==> src/rtl/seq_alu_pkg.sv <==
`default_nettype none
// ============================================================================
//  Module      : seq_alu_pkg
//  Description : Shared definitions for the sequential ALU. Holds the opcode
//                encodings, the opcode width and the control FSM state type.
//  Ports       : none (package)
//  Config      : SEQ_ALU_DIV_EN enables the divider in the importing modules
//  Revision    : 1.0 - initial release
// ============================================================================
package seq_alu_pkg;

    localparam int OP_W = 3;

    localparam logic [OP_W-1:0] OP_AND  = 3'b000;
    localparam logic [OP_W-1:0] OP_OR   = 3'b001;
    localparam logic [OP_W-1:0] OP_ADD  = 3'b010;
    localparam logic [OP_W-1:0] OP_MULT = 3'b011;
    localparam logic [OP_W-1:0] OP_NOR  = 3'b100;
    localparam logic [OP_W-1:0] OP_XOR  = 3'b101;
    localparam logic [OP_W-1:0] OP_SUB  = 3'b110;
    localparam logic [OP_W-1:0] OP_DIV  = 3'b111;

    typedef enum logic [1:0] {
        ST_IDLE = 2'd0,
        ST_BUSY = 2'd1,
        ST_DONE = 2'd2
    } state_t;

endpackage
`default_nettype wire

==> src/rtl/seq_alu_muldiv.sv <==
`default_nettype none
// ============================================================================
//  Module      : seq_alu_muldiv
//  Description : Iterative multiply / divide engine. MULT is shift-add and
//                DIV is restoring, one bit per cycle over WIDTH cycles, on
//                operand magnitudes; signs are re-applied as the last step
//                retires. done pulses in the cycle the final step happens,
//                with hi/lo/flags valid in that same cycle.
//  Ports       : clk, rst_n          - clock, async active-low reset
//                start, is_div       - launch an operation / select DIV
//                unsig, a, b         - sign mode and operands
//                done                - final-step strobe, results valid
//                hi, lo              - product halves or remainder/quotient
//                overflow, div_zero  - DIV MIN/-1 and DIV by zero flags
//  Config      : SEQ_ALU_DIV_EN - include the restoring divider
//  Revision    : 1.0 - initial release
// ============================================================================
module seq_alu_muldiv #(
    parameter int WIDTH = 32
) (
    input  logic             clk,
    input  logic             rst_n,
    input  logic             start,
    input  logic             is_div,
    input  logic             unsig,
    input  logic [WIDTH-1:0] a,
    input  logic [WIDTH-1:0] b,
    output logic             done,
    output logic [WIDTH-1:0] hi,
    output logic [WIDTH-1:0] lo,
    output logic             overflow,
    output logic             div_zero
);

    localparam int CW = $clog2(WIDTH);

    logic               r_busy;
    logic [CW-1:0]      r_cnt;
    logic [2*WIDTH-1:0] r_acc;   // MULT: {partial, multiplier}; DIV: {rem, dividend/quotient}
    logic [WIDTH-1:0]   r_opnd;  // MULT: multiplicand; DIV: divisor
    logic               r_neg;   // operand signs differ: negate product / quotient

    logic               w_sa, w_sb, w_last;
    logic [WIDTH-1:0]   w_abs_a, w_abs_b;
    logic [WIDTH:0]     w_msum;
    logic [2*WIDTH-1:0] w_mul_next, w_step, w_prod;

    assign w_sa    = ~unsig & a[WIDTH-1];
    assign w_sb    = ~unsig & b[WIDTH-1];
    assign w_abs_a = w_sa ? -a : a;
    assign w_abs_b = w_sb ? -b : b;
    assign w_last  = (r_cnt == CW'(WIDTH-1));
    assign done    = r_busy & w_last;

    // Shift-add: carry out of the upper half lands in the top bit after the shift.
    assign w_msum     = {1'b0, r_acc[2*WIDTH-1:WIDTH]} + (r_acc[0] ? {1'b0, r_opnd} : '0);
    assign w_mul_next = {w_msum, r_acc[WIDTH-1:1]};
    assign w_prod     = r_neg ? -w_step : w_step;

`ifdef SEQ_ALU_DIV_EN
    logic               r_is_div, r_neg_r, r_ovf, r_dz;
    logic [WIDTH-1:0]   r_a_raw;
    logic [WIDTH:0]     w_shift, w_diff;
    logic [2*WIDTH-1:0] w_div_next;
    logic [WIDTH-1:0]   w_q, w_r;

    // Restoring step: remainder < divisor keeps the shifted value within WIDTH+1 bits.
    assign w_shift    = {r_acc[2*WIDTH-1:WIDTH], r_acc[WIDTH-1]};
    assign w_diff     = w_shift - {1'b0, r_opnd};
    assign w_div_next = w_diff[WIDTH] ? {w_shift[WIDTH-1:0], r_acc[WIDTH-2:0], 1'b0}
                                      : {w_diff[WIDTH-1:0],  r_acc[WIDTH-2:0], 1'b1};
    assign w_step     = r_is_div ? w_div_next : w_mul_next;

    assign w_q = w_step[WIDTH-1:0];
    assign w_r = w_step[2*WIDTH-1:WIDTH];

    // Divide by zero overrides the iterated result with all-ones / dividend.
    assign lo = !r_is_div ? w_prod[WIDTH-1:0] :
                r_dz      ? '1 : (r_neg ? -w_q : w_q);
    assign hi = !r_is_div ? w_prod[2*WIDTH-1:WIDTH] :
                r_dz      ? r_a_raw : (r_neg_r ? -w_r : w_r);
    assign overflow = r_ovf;
    assign div_zero = r_dz;

    always_ff @(posedge clk or negedge rst_n) begin
        if (!rst_n) begin
            r_is_div <= 1'b0;
            r_neg_r  <= 1'b0;
            r_ovf    <= 1'b0;
            r_dz     <= 1'b0;
            r_a_raw  <= '0;
        end else if (start) begin
            r_is_div <= is_div;
            r_neg_r  <= w_sa;
            r_ovf    <= is_div & ~unsig & (a == {1'b1, {(WIDTH-1){1'b0}}}) & (&b);
            r_dz     <= is_div & (b == '0);
            r_a_raw  <= a;
        end
    end

    always_ff @(posedge clk or negedge rst_n) begin
        if (!rst_n) begin
            r_acc  <= '0;
            r_opnd <= '0;
        end else if (start) begin
            r_acc  <= {{WIDTH{1'b0}}, (is_div ? w_abs_a : w_abs_b)};
            r_opnd <= is_div ? w_abs_b : w_abs_a;
        end else if (r_busy) begin
            r_acc  <= w_step;
        end
    end
`else
    logic w_unused_div;
    assign w_unused_div = is_div;
    assign w_step   = w_mul_next;
    assign lo       = w_prod[WIDTH-1:0];
    assign hi       = w_prod[2*WIDTH-1:WIDTH];
    assign overflow = 1'b0;
    assign div_zero = 1'b0;

    always_ff @(posedge clk or negedge rst_n) begin
        if (!rst_n) begin
            r_acc  <= '0;
            r_opnd <= '0;
        end else if (start) begin
            r_acc  <= {{WIDTH{1'b0}}, w_abs_b};
            r_opnd <= w_abs_a;
        end else if (r_busy) begin
            r_acc  <= w_step;
        end
    end
`endif

    always_ff @(posedge clk or negedge rst_n) begin
        if (!rst_n) begin
            r_busy <= 1'b0;
            r_cnt  <= '0;
            r_neg  <= 1'b0;
        end else if (start) begin
            r_busy <= 1'b1;
            r_cnt  <= '0;
            r_neg  <= w_sa ^ w_sb;
        end else if (r_busy) begin
            r_cnt <= r_cnt + CW'(1);
            if (w_last) begin
                r_busy <= 1'b0;
            end
        end
    end

endmodule
`default_nettype wire

==> src/rtl/seq_alu.sv <==
`default_nettype none
// ============================================================================
//  Module      : seq_alu
//  Description : Multi-cycle integer ALU with valid/ready handshakes. Logic,
//                ADD/SUB and compare complete in one cycle; MULT (and DIV when
//                enabled) run on the iterative engine. Results are held in
//                DONE until the consumer accepts them.
//  Ports       : clk, rst_n                  - clock, async active-low reset
//                in_valid, in_ready          - operand handshake
//                a, b, op, unsig             - operands, opcode, sign mode
//                out_valid, out_ready        - result handshake
//                result_lo, result_hi        - result halves
//                compout, overflow, div_zero, illegal - status flags
//  Config      : SEQ_ALU_DIV_EN - DIV datapath present; otherwise op 111
//                completes in one cycle as an illegal op
//  Revision    : 1.0 - initial release
// ============================================================================
module seq_alu
    import seq_alu_pkg::*;
#(
    parameter int WIDTH = 32
) (
    input  logic             clk,
    input  logic             rst_n,
    input  logic             in_valid,
    output logic             in_ready,
    input  logic [WIDTH-1:0] a,
    input  logic [WIDTH-1:0] b,
    input  logic [OP_W-1:0]  op,
    input  logic             unsig,
    output logic             out_valid,
    input  logic             out_ready,
    output logic [WIDTH-1:0] result_lo,
    output logic [WIDTH-1:0] result_hi,
    output logic             compout,
    output logic             overflow,
    output logic             div_zero,
    output logic             illegal
);

    state_t           r_state, w_next;
    logic             w_accept, w_multi, w_is_div;
    logic             w_md_done, w_md_ovf, w_md_dz;
    logic [WIDTH-1:0] w_md_hi, w_md_lo;
    logic [WIDTH-1:0] w_sum, w_dif, w_lo;
    logic             w_lt, w_ovf, w_ill;

    assign in_ready  = (r_state == ST_IDLE);
    assign out_valid = (r_state == ST_DONE);
    assign w_accept  = in_ready & in_valid;
    assign w_is_div  = (op == OP_DIV);

`ifdef SEQ_ALU_DIV_EN
    assign w_multi = (op == OP_MULT) | w_is_div;
`else
    assign w_multi = (op == OP_MULT);
`endif

    seq_alu_muldiv #(
        .WIDTH (WIDTH)
    ) u_muldiv (
        .clk      (clk),
        .rst_n    (rst_n),
        .start    (w_accept & w_multi),
        .is_div   (w_is_div),
        .unsig    (unsig),
        .a        (a),
        .b        (b),
        .done     (w_md_done),
        .hi       (w_md_hi),
        .lo       (w_md_lo),
        .overflow (w_md_ovf),
        .div_zero (w_md_dz)
    );

    always_ff @(posedge clk or negedge rst_n) begin
        if (!rst_n) begin
            r_state <= ST_IDLE;
        end else begin
            r_state <= w_next;
        end
    end

    always_comb begin
        w_next = r_state;
        case (r_state)
            ST_IDLE: if (in_valid)  w_next = w_multi ? ST_BUSY : ST_DONE;
            ST_BUSY: if (w_md_done) w_next = ST_DONE;
            ST_DONE: if (out_ready) w_next = ST_IDLE;
            default: w_next = ST_IDLE;
        endcase
    end

    // Single-cycle datapath
    assign w_sum = a + b;
    assign w_dif = a - b;
    assign w_lt  = unsig ? (a < b) : ($signed(a) < $signed(b));

    always_comb begin
        w_lo  = '0;
        w_ovf = 1'b0;
        w_ill = 1'b0;
        case (op)
            OP_AND: w_lo = a & b;
            OP_OR:  w_lo = a | b;
            OP_NOR: w_lo = ~(a | b);
            OP_XOR: w_lo = a ^ b;
            OP_ADD: begin
                w_lo  = w_sum;
                w_ovf = ~unsig & (a[WIDTH-1] == b[WIDTH-1]) & (w_sum[WIDTH-1] != a[WIDTH-1]);
            end
            OP_SUB: begin
                w_lo  = w_dif;
                w_ovf = ~unsig & (a[WIDTH-1] != b[WIDTH-1]) & (w_dif[WIDTH-1] != a[WIDTH-1]);
            end
            OP_DIV: begin
`ifndef SEQ_ALU_DIV_EN
                w_ill = 1'b1;
`endif
            end
            default: ;
        endcase
    end

    // Acceptance clears flags and captures compout for every op; multi-cycle
    // ops overwrite the result halves and DIV flags when the engine retires.
    always_ff @(posedge clk or negedge rst_n) begin
        if (!rst_n) begin
            result_lo <= '0;
            result_hi <= '0;
            compout   <= 1'b0;
            overflow  <= 1'b0;
            div_zero  <= 1'b0;
            illegal   <= 1'b0;
        end else if (w_accept) begin
            result_lo <= w_lo;
            result_hi <= '0;
            compout   <= w_lt;
            overflow  <= w_ovf;
            div_zero  <= 1'b0;
            illegal   <= w_ill;
        end else if ((r_state == ST_BUSY) && w_md_done) begin
            result_lo <= w_md_lo;
            result_hi <= w_md_hi;
            overflow  <= w_md_ovf;
            div_zero  <= w_md_dz;
        end
    end

endmodule
`default_nettype wire

==> config.mk <==
export PLATFORM = asap7
export DESIGN_NAME = seq_alu
export DESIGN_NICKNAME = d
export VERILOG_FILES = /design/src/rtl/seq_alu_pkg.sv /design/src/rtl/seq_alu_muldiv.sv /design/src/rtl/seq_alu.sv
export SDC_FILE = /design/constraint.sdc
export NUM_CORES = 1
export LEC_CHECK = 0
export BUFFER_PORTS_ARGS = -buffer_cell BUFx2_ASAP7_75t_R
export CORE_MARGIN = 1
export CORE_UTILIZATION = 40
export CORNER = TC
export DETAILED_ROUTE_END_ITERATION = 12
export SLEW_MARGIN = 20
export SYNTH_ARGS = -nofsm -noshare
export SYNTH_HDL_FRONTEND = slang
export SYNTH_SLANG_ARGS = --single-unit
==> constraint.sdc <==
# times in ps, capacitances in fF
create_clock -name clk -period 800 [get_ports clk]
set_clock_uncertainty 20 [all_clocks]
set_input_delay 160 -clock clk [delete_from_list [all_inputs] [get_ports clk]]
set_output_delay 160 -clock clk [all_outputs]
set_load 2 [all_outputs]
==> flow_summary.yaml <==
routing:
  drtIter0Drc: 664
  drc: 0
  routed_wl_microns: 7810
  wl_m2_microns: 3010
  wl_per_cell_microns: 2.74
  wl_m4_microns: 719
  wl_m3_microns: 3940
  vias_per_cell: 8.11
  vias: 23100
  ant_nets: 0
  first_pass_iters: 6
synthesis:
  yosys_warnings: 1
  synth_top_cell_by_area: "DFFASRHQNx1"
  ys_types: 42
  syn_inst: 2419
  ys_seq_area_share_pct: 22.7
  syn_area_sq_um: 288
  synth_area_leaders: "DFFASRHQNx1, XNOR2x2, AO21x1"
  netlist.area_leader.share_pct: 22.7
  syn-mean-instance-area_sq_um: 0.119
  synthArstFlopShare_pct: 100
  synth_seq_cells: 172
  synth-main-ff-cell: "DFFASRHQNx1"
worst_setup_path:
  worst_setup_path_start_kind: "input port"
  cp-end-kind: "register"
  rrSetupSlack_ps: 128
  rr_startpoint: "u_muldiv.r_acc[0]"
  worst-path-max-fanout: 7
  worstPathArrival_ps: 737
  r2r_end: "result_hi[31]"
  worstPathRequired_ps: 831
  rr_worst_depth: 14
  worstSetupPathType: "in2reg"
placed_design:
  gp_congestion: 0.592
  port_buffers: 140
  hpwl_microns: 6000
  placed_area_sq_um: 302
  dp_cells: 2818
clocking:
  clkTransAtPathRegs_ps: 14
  hold_buffers: 0
  cts_tree: "done"
  root_buffer: "BUFx8"
  clock_path_buffers: 2
  insertion_delay_ps: 84
  cts-buffers-inserted: 17
  cts.repair.resized: 0
  cts_setup_buffers: 0
  cts_num_sinks: 172
  htreeDepth: 4
timing:
  min_period_ps: 706
  max_freq_ghz: 1.42
  setup_viol: 0
  finalSetupTns_ps: 0
  period_share_pct: 88.2
  slew_violations: 0
  worst_pin_slew_ps: 259
  final_hold_viol_count: 0
  maxSlewHeadroom_pct: 18.9
  grt_setup_unrepaired: "no"
global_routing:
  first_global_vias: 20100
  grt_max_degree: 136
  grt_pass1_wl_microns: 11500
  gr-total-overflow: 0
  grt_use_total_pct: 11.0
floorplanning:
  fp.dieW_microns: 28.8
  initial_core_util_pct: 40.2
  core_sq_um: 716
  rows: 99
  die-area_sq_um: 831
  ios: 142
  dieHeight_microns: 28.8
finish:
  drive_gt1_share_pct: 39.4
  final_area_sq_um: 308
  final.fill_count: 3764
  layout_common_cells: "AO21x1, INVx1, XNOR2x2, AND2x2"
  multiInputGateArea_sq_um: 198
  area_growth_pct: 7.15
  diodes: 0
  finalNonFillerCells: 2847
  seq_area_sq_um: 65.2
  layout.nets: 2663
  layout_commonest_cell: "AO21x1"
worst_hold_path:
  hold_class: "reg2reg"
  min_path_cells: 1
  holdPathEnd: "result_lo[15]"
  worstHoldStart: "result_lo[15]"
pwr:
  powerDensity_mw_per_mm2: 8720
  p_leak_nw: 222
  total_power_w: 0.00269
  vdd_drop_max_mv: 3.74
status:
  status: "complete, no violations"
job:
  maxCapViolCount: 0
state kept, by name (all words and copies together), names as in the netlist:
name / cells
u_muldiv.r_opnd: 32
illegal: 1
u_muldiv.r_cnt: 5
u_muldiv.r_neg: 1
r_state: 2
u_muldiv.r_acc: 64
result_lo: 32
overflow: 1
result_hi: 32
u_muldiv.r_busy: 1
compout: 1
critical path, stage by stage:
cell and delay (ps):
BUFx2 24, OR5x1 61, OR4x1 55, OR3x1 43, OR4x1 51, OR5x1 54, OR2x2 30, OR4x1 46
OR3x1 43, OR5x1 58, OR3x1 40, OR3x1 32, AO21x1 25, OAI21x1 9
routing by layer:
metal	GRT usage [%]	vias up	part of all wire, %
M1	-	8475	-
M2	26.3	13100	39
M3	23.1	1391	50
M4	2.53	142	9.2
M5	1.63	2	1.8
M6	0	0	0
M7	0	-	0
logic make-up after synthesis:
group / count (synthesis) / synth area share (%)
AND/OR/NAND/NOR: 775 / 24.0
XOR/XNOR: 258 / 14.4
other: 2 / 0.0304
adder cells (fa/ha/maj): 66 / 3.06
flip-flops: 172 / 22.7
AO/OA/AOI/OAI: 722 / 27.4
buffers and inverters: 424 / 8.43
power breakdown:
part | switching [W] | leakage (nW) | internal, W
clock network | 0.000109 | 9.99 | 0.000162
logic | 0.000858 | 182 | 0.00101
registers | 0.000165 | 30.3 | 0.000386
total | 0.00113 | 222 | 0.00156
worst max-delay path by stage:
stage | from | end | slack, ps | cells past startpoint
floorplan | a[0] | u_muldiv.r_opnd[31] | 62 | 14
global placement | a[2] | u_muldiv.r_opnd[31] | 33 | 14
detailed placement | a[2] | u_muldiv.r_opnd[31] | 26 | 14
CTS | a[2] | u_muldiv.r_opnd[31] | 103 | 14
global route | a[2] | u_muldiv.r_opnd[31] | 91 | 14
finish | a[2] | u_muldiv.r_opnd[31] | 94 | 14
area by class of cell:
cell class / count / area share, %
sequential: 172 / 21.1
multi-input combinational: 1821 / 64.3
tie: 173 / 2.45
clock inverter: 5 / 0.142
clock buffer: 24 / 2.00
timing repair buffer: 172 / 4.33
inverter: 232 / 3.31
tap: 248 / 2.34
through the flow:
step | setup WS [ps] | utilization, % | hold slack (ps)
floorplan | 62.2 | - | 39.3
global placement | 33.4 | 42.2 | 45.9
detailed placement | 25.7 | 42.2 | 46.4
finish | 94.1 | 43.1 | 47.0
global route | 91.5 | 43.1 | 49.1
CTS | 103 | 43.1 | 47.2
cell usage after synthesis, types with 13 or more instances:
library cell	number
OAI21x1	60
AND4x1	27
AO21x1	280
AND3x1	109
BUFx2	187
NAND2x1	115
XNOR2x2	215
AOI21x1	25
OA211x2	112
OR2x2	71
OA21x2	111
OR3x1	120
AOI211x1	14
DFFASRHQNx1	172
MAJx2	64
XOR2x2	42
AO32x1	31
NOR2x1	115
AND2x2	186
AO221x1	43
OAI22x1	13
INVx1	231
OR4x1	15
(Power assumes the default switching activity.)
